--- config.mk ---
export PLATFORM = asap7
export DESIGN_NAME = bus_key_sequencer_flat
export DESIGN_NICKNAME = d
export VERILOG_FILES = /design/src/rtl/bus_key_sequencer_if.sv /design/src/rtl/bus_key_sequencer.sv /design/src/flat_wrapper.sv
export SDC_FILE = /design/constraint.sdc
export NUM_CORES = 1
export LEC_CHECK = 0
export BUFFER_PORTS_ARGS = -buffer_cell BUFx4_ASAP7_75t_R
export CAP_MARGIN = 25
export CORE_MARGIN = 1
export CORE_UTILIZATION = 55
export CORNER = BC
export CTS_CLUSTER_DIAMETER = 5
export DETAILED_ROUTE_END_ITERATION = 10
export MAX_ROUTING_LAYER = M5
export PLACE_DENSITY = 0.77
export SYNTH_ARGS = -nofsm -noshare
export SYNTH_HDL_FRONTEND = slang
export SYNTH_SLANG_ARGS = --single-unit
export TNS_END_PERCENT = 50
--- constraint.sdc ---
# times in ps, capacitances in fF
create_clock -name clk -period 200 [get_ports clk]
set_input_delay 40 -clock clk [delete_from_list [all_inputs] [get_ports clk]]
set_output_delay 40 -clock clk [all_outputs]
set_load 10 [all_outputs]
--- src/rtl/bus_key_sequencer_if.sv ---
// Bus-side signal bundle for bus_key_sequencer: the bus master drives the access
// qualifiers and address, and the sequencer returns its registered status.
interface bus_key_sequencer_if #(
  parameter int ADDR_W = 4
);
  logic              sel_n;
  logic              page_hit;
  logic              bus_rw;
  logic              acc_stb;
  logic [ADDR_W-1:0] bus_addr;
  logic              unlocked;
  logic              data_oe;
  logic [2:0]        step;
  logic              seq_err;

  modport master (
    output sel_n, page_hit, bus_rw, acc_stb, bus_addr,
    input  unlocked, data_oe, step, seq_err
  );

  modport slave (
    input  sel_n, page_hit, bus_rw, acc_stb, bus_addr,
    output unlocked, data_oe, step, seq_err
  );
endinterface

--- src/rtl/bus_key_sequencer.sv ---
// Knock-sequence gate: a fixed series of qualified reads opens a limited window
// of read grants, which closes on credit exhaustion, inactivity or a write.
module bus_key_sequencer #(
  parameter int                          ADDR_W       = 4,
  parameter int                          SEQ_LEN      = 4,
  parameter logic [ADDR_W*SEQ_LEN-1:0]   KEY          = 16'h2659,
  parameter int                          WINDOW       = 8,
  parameter int                          TIMEOUT      = 16,
  parameter bit                          RELOCK_ON_WR = 1'b1
) (
  input  logic                 clk,
  input  logic                 rst,
  bus_key_sequencer_if.slave   bus
);

  typedef enum logic [1:0] {S_IDLE, S_MATCH, S_OPEN} state_t;

  state_t      state_q;
  logic [2:0]  step_q;
  logic [7:0]  win_q;
  logic [7:0]  idle_q;
  logic        unlocked_q;
  logic        data_oe_q;
  logic        seq_err_q;

  logic              qual_rd;
  logic              qual_wr;
  logic              key_hit;
  logic              first_hit;
  logic              timed_out;
  logic [ADDR_W-1:0] key_arr [8];

  // Table is padded to 8 entries so the 3-bit step register indexes it directly.
  for (genvar gi = 0; gi < 8; gi++) begin : g_key
    if (gi < SEQ_LEN) begin : g_used
      assign key_arr[gi] = KEY[gi*ADDR_W +: ADDR_W];
    end else begin : g_pad
      assign key_arr[gi] = '0;
    end
  end

  assign qual_rd   = bus.acc_stb & ~bus.sel_n & bus.page_hit &  bus.bus_rw;
  assign qual_wr   = bus.acc_stb & ~bus.sel_n & bus.page_hit & ~bus.bus_rw;
  assign key_hit   = (bus.bus_addr == key_arr[step_q]);
  assign first_hit = (bus.bus_addr == key_arr[0]);
  assign timed_out = (idle_q >= 8'(TIMEOUT - 1));

  always_ff @(posedge clk) begin
    if (rst) begin
      state_q    <= S_IDLE;
      step_q     <= '0;
      win_q      <= '0;
      idle_q     <= '0;
      unlocked_q <= 1'b0;
      data_oe_q  <= 1'b0;
      seq_err_q  <= 1'b0;
    end else begin
      data_oe_q <= 1'b0;
      seq_err_q <= 1'b0;
      case (state_q)
        S_IDLE: begin
          idle_q <= '0;
          if (qual_rd && first_hit) begin
            state_q <= S_MATCH;
            step_q  <= 3'd1;
          end
        end

        S_MATCH: begin
          if (qual_rd) begin
            idle_q <= '0;
            if (key_hit) begin
              if (int'(step_q) + 1 == SEQ_LEN) begin
                state_q    <= S_OPEN;
                step_q     <= '0;
                unlocked_q <= 1'b1;
                win_q      <= 8'(WINDOW);
              end else begin
                step_q <= step_q + 3'd1;
              end
            end else begin
              seq_err_q <= 1'b1;
              // A wrong step that happens to be the first key restarts the sequence.
              if (first_hit) begin
                step_q <= 3'd1;
              end else begin
                state_q <= S_IDLE;
                step_q  <= '0;
              end
            end
          end else if (qual_wr) begin
            state_q   <= S_IDLE;
            step_q    <= '0;
            seq_err_q <= 1'b1;
            idle_q    <= '0;
          end else if (timed_out) begin
            state_q <= S_IDLE;
            step_q  <= '0;
            idle_q  <= '0;
          end else begin
            idle_q <= idle_q + 8'd1;
          end
        end

        S_OPEN: begin
          if (qual_rd) begin
            idle_q    <= '0;
            data_oe_q <= 1'b1;
            if (win_q <= 8'd1) begin
              state_q    <= S_IDLE;
              unlocked_q <= 1'b0;
              win_q      <= '0;
            end else begin
              win_q <= win_q - 8'd1;
            end
          end else if (qual_wr) begin
            idle_q <= '0;
            if (RELOCK_ON_WR) begin
              state_q    <= S_IDLE;
              unlocked_q <= 1'b0;
              win_q      <= '0;
            end
          end else if (timed_out) begin
            state_q    <= S_IDLE;
            unlocked_q <= 1'b0;
            win_q      <= '0;
            idle_q     <= '0;
          end else begin
            idle_q <= idle_q + 8'd1;
          end
        end

        default: begin
          state_q    <= S_IDLE;
          step_q     <= '0;
          unlocked_q <= 1'b0;
          idle_q     <= '0;
        end
      endcase
    end
  end

  assign bus.unlocked = unlocked_q;
  assign bus.data_oe  = data_oe_q;
  assign bus.step     = step_q;
  assign bus.seq_err  = seq_err_q;

endmodule

--- src/flat_wrapper.sv ---
// flat-port wrapper written by rule: the top's interface ports become plain ports
module bus_key_sequencer_flat 
#(
  parameter int                          ADDR_W       = 4,
  parameter int                          SEQ_LEN      = 4,
  parameter logic [ADDR_W*SEQ_LEN-1:0]   KEY          = 16'h2659,
  parameter int                          WINDOW       = 8,
  parameter int                          TIMEOUT      = 16,
  parameter bit                          RELOCK_ON_WR = 1'b1
)
  (clk, rst, bus_sel_n, bus_page_hit, bus_bus_rw, bus_acc_stb, bus_bus_addr, bus_unlocked, bus_data_oe, bus_step, bus_seq_err);
  bus_key_sequencer_if #(.ADDR_W(ADDR_W)) bus_i ();
  input  logic clk;
  input  logic rst;
  input wire logic [$bits(bus_i.sel_n)-1:0] bus_sel_n;
  input wire logic [$bits(bus_i.page_hit)-1:0] bus_page_hit;
  input wire logic [$bits(bus_i.bus_rw)-1:0] bus_bus_rw;
  input wire logic [$bits(bus_i.acc_stb)-1:0] bus_acc_stb;
  input wire logic [$bits(bus_i.bus_addr)-1:0] bus_bus_addr;
  output wire logic [$bits(bus_i.unlocked)-1:0] bus_unlocked;
  output wire logic [$bits(bus_i.data_oe)-1:0] bus_data_oe;
  output wire logic [$bits(bus_i.step)-1:0] bus_step;
  output wire logic [$bits(bus_i.seq_err)-1:0] bus_seq_err;
  assign bus_i.sel_n = bus_sel_n;
  assign bus_i.page_hit = bus_page_hit;
  assign bus_i.bus_rw = bus_bus_rw;
  assign bus_i.acc_stb = bus_acc_stb;
  assign bus_i.bus_addr = bus_bus_addr;
  assign bus_unlocked = bus_i.unlocked;
  assign bus_data_oe = bus_i.data_oe;
  assign bus_step = bus_i.step;
  assign bus_seq_err = bus_i.seq_err;
  bus_key_sequencer #(.ADDR_W(ADDR_W), .SEQ_LEN(SEQ_LEN), .KEY(KEY), .WINDOW(WINDOW), .TIMEOUT(TIMEOUT), .RELOCK_ON_WR(RELOCK_ON_WR)) u_core (.clk(clk), .rst(rst), .bus(bus_i));
endmodule
==> impl_summary.log, run 1 <==
INFO  metric run_status = finished, final reports clean
INFO  metric ys_seq_area_frac = 0.363
INFO  metric io_pins = 16
INFO  metric synth_cells = 150
INFO  metric power.total = 0.281 mW
INFO  metric ctsHtreeMaxLevel = 1
INFO  metric nNetsFinal = 194
INFO  metric die_x = 7.92 um
INFO  metric initial_utilization = 0.578
INFO  metric numCtsBuffers = 3
INFO  metric num_rows = 21
INFO  metric finalCritPeriodShare = 0.966
INFO  metric worstHoldPathType = input pin to register
INFO  metric clock_sink_count = 24
INFO  metric critical_path.startpoint_type = register
INFO  metric maximum_number_of_pins_on_one_net_before_global_route_repair = 13
INFO  metric synth_cell_types = 32
INFO  metric synth.ff_latch_count = 24
INFO  metric worst-path-max-fanout = 4
INFO  metric clock_skew = 2.67 ps
INFO  metric finalInstanceArea = 23.5 um2
INFO  metric clock.fmax = 5180 MHz
INFO  metric placeable_core_region = 33.4 um2
INFO  metric antenna_left = 0
INFO  metric cp_slowest_cell = DFFHQNx2
INFO  metric worstReg2RegStart = u_core.bus.step[1]
INFO  metric worstPathCellList = BUFx6f, INVx3, AND5x1, NOR3x1, OR5x1, AO21x1, AOI21x1
INFO  metric worst_ir_drop_vdd = 9.81 mV
INFO  metric min_period = 193 ps
INFO  metric critPathBufInv = 2
INFO  metric layout_cell_share_with_drive_strength_beyond_1 = 0.401
INFO  metric max-slew-margin-rel = 0.797
INFO  metric total_leakage_power = 16.2 nW
INFO  metric yosys_top_cell_by_area = DFFHQNx1
INFO  metric top_cells_by_area_in_the_synthesized_netlist = DFFHQNx1 36%, OA21x2 5.8%, INVx1 4.5%
INFO  metric routed-via-count = 1,439
INFO  metric mostFrequentLayoutCell = DFFHQNx1
INFO  metric grt_pass1_vias = 1,451
INFO  metric drc = 0
INFO  metric mappedNetlistArea = 19.3 um2
INFO  metric path_class = register to register
INFO  metric reg2reg_to = u_core.bus.unlocked
INFO  metric clock_network_latency_to_the_later_pin_of_the_worst_skew_pair = 36 ps
INFO  metric most-common-layout-cells = 22 x DFFHQNx1, 17 x INVx1, 15 x BUFx4
INFO  metric setup_viol = 0
INFO  metric reg2regPathDepth = 7
INFO  metric cts.clk_slew.worst_paths = 29 ps
INFO  metric global_route.usage.total = 0.0984
INFO  metric cp_data_required_time = 227 ps
INFO  metric cts_root_buf = BUFx2
INFO  metric yosys_warnings = 1
INFO  metric globalplace.congestion = 0.543
INFO  metric final_max_slew_viols = 0
INFO  metric hold_violations = 0
INFO  metric grt_first_pass_wirelength = 600 um
INFO  metric buffer_ports.inserted = 15
INFO  metric first_iter_violations = 32
INFO  metric critPathTopFamily = simple AND/OR/NAND/NOR gates
INFO  metric fill_cell_total_of_the_finished_layout = 182
INFO  metric grt.overflow.total = 0
INFO  metric chipHeight = 7.92 um
INFO  metric setup.worst_path.end_class = register
INFO  metric slowest_delay = 52 ps
INFO  metric power.density = 12,000 nW/um2
INFO  metric synth_area_per_cell = 0.129 um2
INFO  metric netlist.area_leader.share = 0.363
INFO  metric worst_slew_pin_slew = 64.9 ps
INFO  metric finalWirelength = 346 um
INFO  metric critical_path_at = 220 ps
INFO  metric first_pass_iters = 2
INFO  metric number_of_violations_of_the_max_capacitance_limit = 0
INFO  metric cts.path.max_buffers = 2
INFO  metric antenna_cells_inserted = 0
INFO  metric detail_route.wl_per_cell = 1.54 um
INFO  metric die_area = 62.8 um2
INFO  metric tritoncts_clock_tree = built
INFO  metric min_delay_path_depth = 2
INFO  metric dp.final_hpwl = 276 um
INFO  metric areaGrowthSynthToFinish = 21.7%
INFO  metric unrepaired_setup_endpoints_after_global_routing = no
INFO  metric worst_hold_path.endpoint = u_core.win_q[6]
INFO  metric placedInstanceArea = 23.1 um2
INFO  metric postLayoutSetupSlackWorst = 6.84 ps
INFO  metric hold_path_startpoint = rst
INFO  metric regToRegSetupSlack = 7 ps
INFO  metric place_worst_setup_slack = -2.37 ps
INFO  metric via_per_inst = 6.42
sequential cells by signal (all words and copies together), names as in the netlist:
name / flops
u_core.bus.unlocked: 1
u_core.bus.step: 3
u_core.state_q: 2
u_core.bus.data_oe: 1
u_core.bus.seq_err: 1
u_core.idle_q: 8
u_core.win_q: 8
cell families (layout without fill, tap and decap cells):
family          after synthesis  count (layout)  synth area share
buf+inv                      25              54            0.0680
flops                        24              24             0.363
simple gates                 51              51             0.262
compound gates               45              45             0.271
xor+xnor                      4               4            0.0348
other cells                   1               4           0.00227
cell type report:
type	count	area (um2)	share of cell area
inverters	21	0.991	0.0422
flip-flops and latches	24	7.03	0.299
multi-input cells	100	10.9	0.466
repair buffers	30	2.90	0.124
tie cells	4	0.175	0.00745
clock buffers	3	0.219	0.00932
well taps	42	1.22	0.0522
per-layer routing:
metal / GRT usage / wire length (um)
M2: 0.166 / 137
M3: 0.164 / 183
M4: 0.0227 / 19
M5: 0.0114 / 6
M6: - / 0
M7: - / 0
worst reg2reg max path, stage by stage, from the launching register on:
cell and delay, ps:
DFFHQNx2 52, BUFx6f 18, INVx3 6, AND5x1 31
NOR3x1 18, OR5x1 34, AO21x1 17, AOI21x1 8
worst max path at each step:
stage / slack [ps] / cells after the start / to / startpoint
2_1_floorplan: -0.2 / 6 / u_core.bus.step[0] / u_core.bus.step[1]
3_3_place_gp: -2 / 7 / u_core.bus.step[1] / bus_bus_rw
6_report: 7 / 7 / u_core.bus.unlocked / u_core.bus.step[1]
3_5_place_dp: -2 / 7 / u_core.bus.step[0] / bus_bus_rw
4_1_cts: 2 / 6 / u_core.win_q[1] / u_core.bus.step[1]
5_1_grt: 2 / 6 / u_core.win_q[1] / u_core.bus.step[1]
where the power goes:
| part | leakage (nW) | internal, mW | switching (mW) |
|---|---|---|---|
| logic | 12.0 | 0.0118 | 0.0126 |
| registers | 4.00 | 0.180 | 0.000562 |
| clock network | 0.130 | 0.0207 | 0.0550 |
repair_timing:
item	in CTS	in global routing
setup buffers	0	1
resized for setup	0	2
endpoints found under the setup margin	0	3
hold buffers	0	0
Yosys cell counts (all sizes together):
master and count:
DFFHQN 24, OR4 2, AOI211 1, AOI21 7
OAI21 4, AND2 7, OA31 1, XOR2 2
OR2 2, AND4 5, TIELO 1, XNOR2 2
AOI221 2, AND5 5, OA22 2, NOR3 2
AO32 1, NOR2 1, AND3 8, OA21 11
OR5 2, INV 21, AO21 9, NAND2 9
OA211 7, BUF 4, OR3 8
through the flow:
step,std cells,util,setup TNS [ps],hold slack [ps]
5_1_grt,224,0.703,0,16.1
3_5_place_dp,220,0.692,-5.82,36.9
6_report,224,0.703,0,16.4
2_1_floorplan,153,-,-0.236,34.7
4_1_cts,223,0.698,0,16.8
3_3_place_gp,220,0.692,-3.53,35.5
Power figures use the tool's default switching activity.
==> run 2, diff against run 1 <==
--- a/config.mk
+++ b/config.mk
@@ -12,7 +12,6 @@
 export CORNER = BC
 export CTS_CLUSTER_DIAMETER = 5
 export DETAILED_ROUTE_END_ITERATION = 10
-export MAX_ROUTING_LAYER = M5
 export PLACE_DENSITY = 0.77
 export SYNTH_ARGS = -nofsm -noshare
 export SYNTH_HDL_FRONTEND = slang
==> run 2 against run 1 <==
- clock power increased by 8.5%
- combinational power about the same
- worst hold slack got worse by 1.6 ps
- largest power group unchanged
==> impl_summary.log, run 2 (synthesized netlist as in run 1, its figures left out) <==
INFO  metric setup_viol = 0 (unchanged)
INFO  metric grt_first_pass_wirelength = 598 um (-0.33%)
INFO  metric run_status = finished, final reports clean
INFO  metric maximum_number_of_pins_on_one_net_before_global_route_repair = 15 (+2)
INFO  metric most-common-layout-cells = 22 x DFFHQNx1, 17 x INVx1, 15 x BUFx4
INFO  metric final_cells = 224 (unchanged)
INFO  metric number_of_violations_of_the_max_capacitance_limit = 0 (unchanged)
INFO  metric buffer_ports.inserted = 15 (unchanged)
INFO  metric cts.clk_slew.worst_paths = 31 ps (+2 ps)
INFO  metric slowest_delay = 53 ps (about the same)
INFO  metric clock_skew = 2.91 ps (+0.243 ps)
INFO  metric worst_ir_drop_vdd = 6.23 mV (-36%)
INFO  metric cp_slowest_cell = DFFHQNx2
INFO  metric global_route.usage.total = 0.0750 (-0.0234)
INFO  metric routed-via-count = 1,417 (-1.5%)
INFO  metric worst-path-max-fanout = 5 (+1)
INFO  metric finalWirelength = 335 um (-3.2%)
INFO  metric antenna_cells_inserted = 0 (unchanged)
INFO  metric wl_m2 = 129 um (-5.8%)
INFO  metric worstHoldPathType = input pin to register
INFO  metric internal_power = 0.216 mW (+1.4%)
INFO  metric chipHeight = 7.92 um (unchanged)
INFO  metric dp.final_hpwl = 268 um (-2.9%)
INFO  metric setup.worst_path.end_class = register
INFO  metric detail_route.wl_per_cell = 1.50 um (-3.2%)
INFO  metric num_rows = 21 (unchanged)
INFO  metric die_x = 7.92 um (unchanged)
INFO  metric clock_network_latency_to_the_later_pin_of_the_worst_skew_pair = 37 ps (about the same)
INFO  metric power_frac_seq = 0.629 (-0.014)
INFO  metric clock.fmax = 5140 MHz (-0.63%)
INFO  metric clock_sink_count = 24 (unchanged)
INFO  metric max-slew-margin-rel = 0.810 (+0.0129)
INFO  metric power.density = 12,300 nW/um2 (+2.6%)
INFO  metric antenna_left = 0 (unchanged)
INFO  metric ctsHtreeMaxLevel = 1 (unchanged)
INFO  metric first_pass_iters = 2 (unchanged)
INFO  metric post_cts_hold_buffer_count = 0 (unchanged)
INFO  metric min_period = 194 ps (+1.22 ps)
INFO  metric critical_path_at = 220 ps (about the same)
INFO  metric nNetsFinal = 193 (-0.52%)
INFO  metric initial_utilization = 0.578 (unchanged)
INFO  metric first_iter_violations = 6 (-81%)
INFO  metric cts_root_buf = BUFx2
INFO  metric drc = 0 (unchanged)
INFO  metric m4WireLength = 21 um (+11%)
INFO  metric power.total = 0.287 mW (+2.3%)
INFO  metric cell_count_after_placement = 220 (unchanged)
INFO  metric critical_path.startpoint_type = register
INFO  metric path_class = register to register
INFO  metric globalplace.congestion = 0.491 (-9.6%)
INFO  metric unrepaired_setup_endpoints_after_global_routing = no
INFO  metric postCtsSetupRepairBufs = 0 (unchanged)
INFO  metric placeable_core_region = 33.4 um2 (unchanged)
INFO  metric final_util = 0.701 (-0.00218)
INFO  metric layout_cell_share_with_drive_strength_beyond_1 = 0.401 (unchanged)
INFO  metric netSwitchingFraction = 0.249 (+0.00633)
INFO  metric io_pins = 16 (unchanged)
INFO  metric power.clock.fraction = 0.286 (+0.016)
INFO  metric areaGrowthSynthToFinish = 21.3%
INFO  metric mostFrequentLayoutCell = DFFHQNx1
INFO  metric via_per_inst = 6.33 (-1.5%)
INFO  metric tritoncts_clock_tree = built
INFO  metric cp_data_required_time = 226 ps (about the same)
INFO  metric finalCritPeriodShare = 0.972 (+0.00610)
INFO  metric final_max_slew_viols = 0 (unchanged)
INFO  metric hold_violations = 0 (unchanged)
INFO  metric dr_wl_m3 = 177 um (-3.3%)
INFO  metric die_area = 62.8 um2 (unchanged)
INFO  metric worstPathCellList = XNOR2x1, AND5x1, OR3x2, AND3x4, BUFx3, OAI21x1, AOI211x1
INFO  metric numCtsBuffers = 3 (unchanged)
INFO  metric critPathBufInv = 1 (-1)
INFO  metric power.combinational.fraction = 0.085 (-0.002)
INFO  metric total_leakage_power = 15.9 nW (-1.6%)
INFO  metric finalInstanceArea = 23.4 um2 (-0.31%)
INFO  metric cts.path.max_buffers = 2 (unchanged)
INFO  metric worst_slew_pin_slew = 60.7 ps (-4.13 ps)
INFO  metric grt_pass1_vias = 1,411 (-2.8%)
INFO  metric critPathTopFamily = simple AND/OR/NAND/NOR gates
INFO  metric net-switching-power = 0.0716 mW (+4.9%)
INFO  metric grt.overflow.total = 0 (unchanged)
INFO  metric placedInstanceArea = 23.1 um2 (unchanged)
INFO  metric cts_repair_resize_count = 0 (unchanged)
## run 2: cell types whose count changed in the layout (fill, tap and decap cells not counted), sizes merged
| cell | change |
|---|---|
| BUF | -1 |
| INV | +1 |
## run 2: stage by stage
stage / setup TNS, ps / hold WS, ps / worst slack, ps
global placement: -3.50 / 35.4 / -2.03
finish: 0 / 14.8 / 5.62
floorplan: -0.236 / 34.7 / -0.236
global route: 0 / 14.7 / 0.223
detailed placement: -6.43 / 35.8 / -3.10
CTS: 0 / 15.0 / 3.49
## run 2: worst paths after layout
path	cells past startpoint	to	slack [ps]	startpoint
min	2	u_core.win_q[1]	15	rst
max reg2reg	7	u_core.state_q[1]	6	u_core.bus.step[0]
max	7	u_core.state_q[1]	6	u_core.bus.step[0]
min reg2reg	1	u_core.idle_q[3]	37	u_core.idle_q[3]
## run 2: power by group through the flow
stage	Combinational, mW	Sequential [mW]	Clock (mW)
floorplan	0.0127	0.188	0
global placement	0.0239	0.188	0
detailed placement	0.0242	0.188	0
CTS	0.0242	0.181	0.0830
global route	0.0253	0.181	0.0879
finish	0.0243	0.181	0.0821
## run 2: final cells by class
| type | instances | area [um2] |
|---|---|---|
| inverter | 21 | 0.991 |
| sequential | 24 | 7.03 |
| timing repair buffer | 29 | 2.76 |
| tap | 42 | 1.22 |
| tie | 4 | 0.175 |
| clock inverter | 1 | 0.0729 |
| clock buffer | 3 | 0.219 |
| fill | 181 | 9.97 |
| multi-input combinational | 100 | 10.9 |
## run 2: layer usage
layer / global-route usage / vias up / share of wire
M1: - / 596 / -
M2: 0.158 / 762 / 0.39
M3: 0.162 / 49 / 0.53
M4: 0.0241 / 10 / 0.063
M5: 0.0193 / 0 / 0.018
M6: 0 / 0 / 0
M7: 0 / - / 0
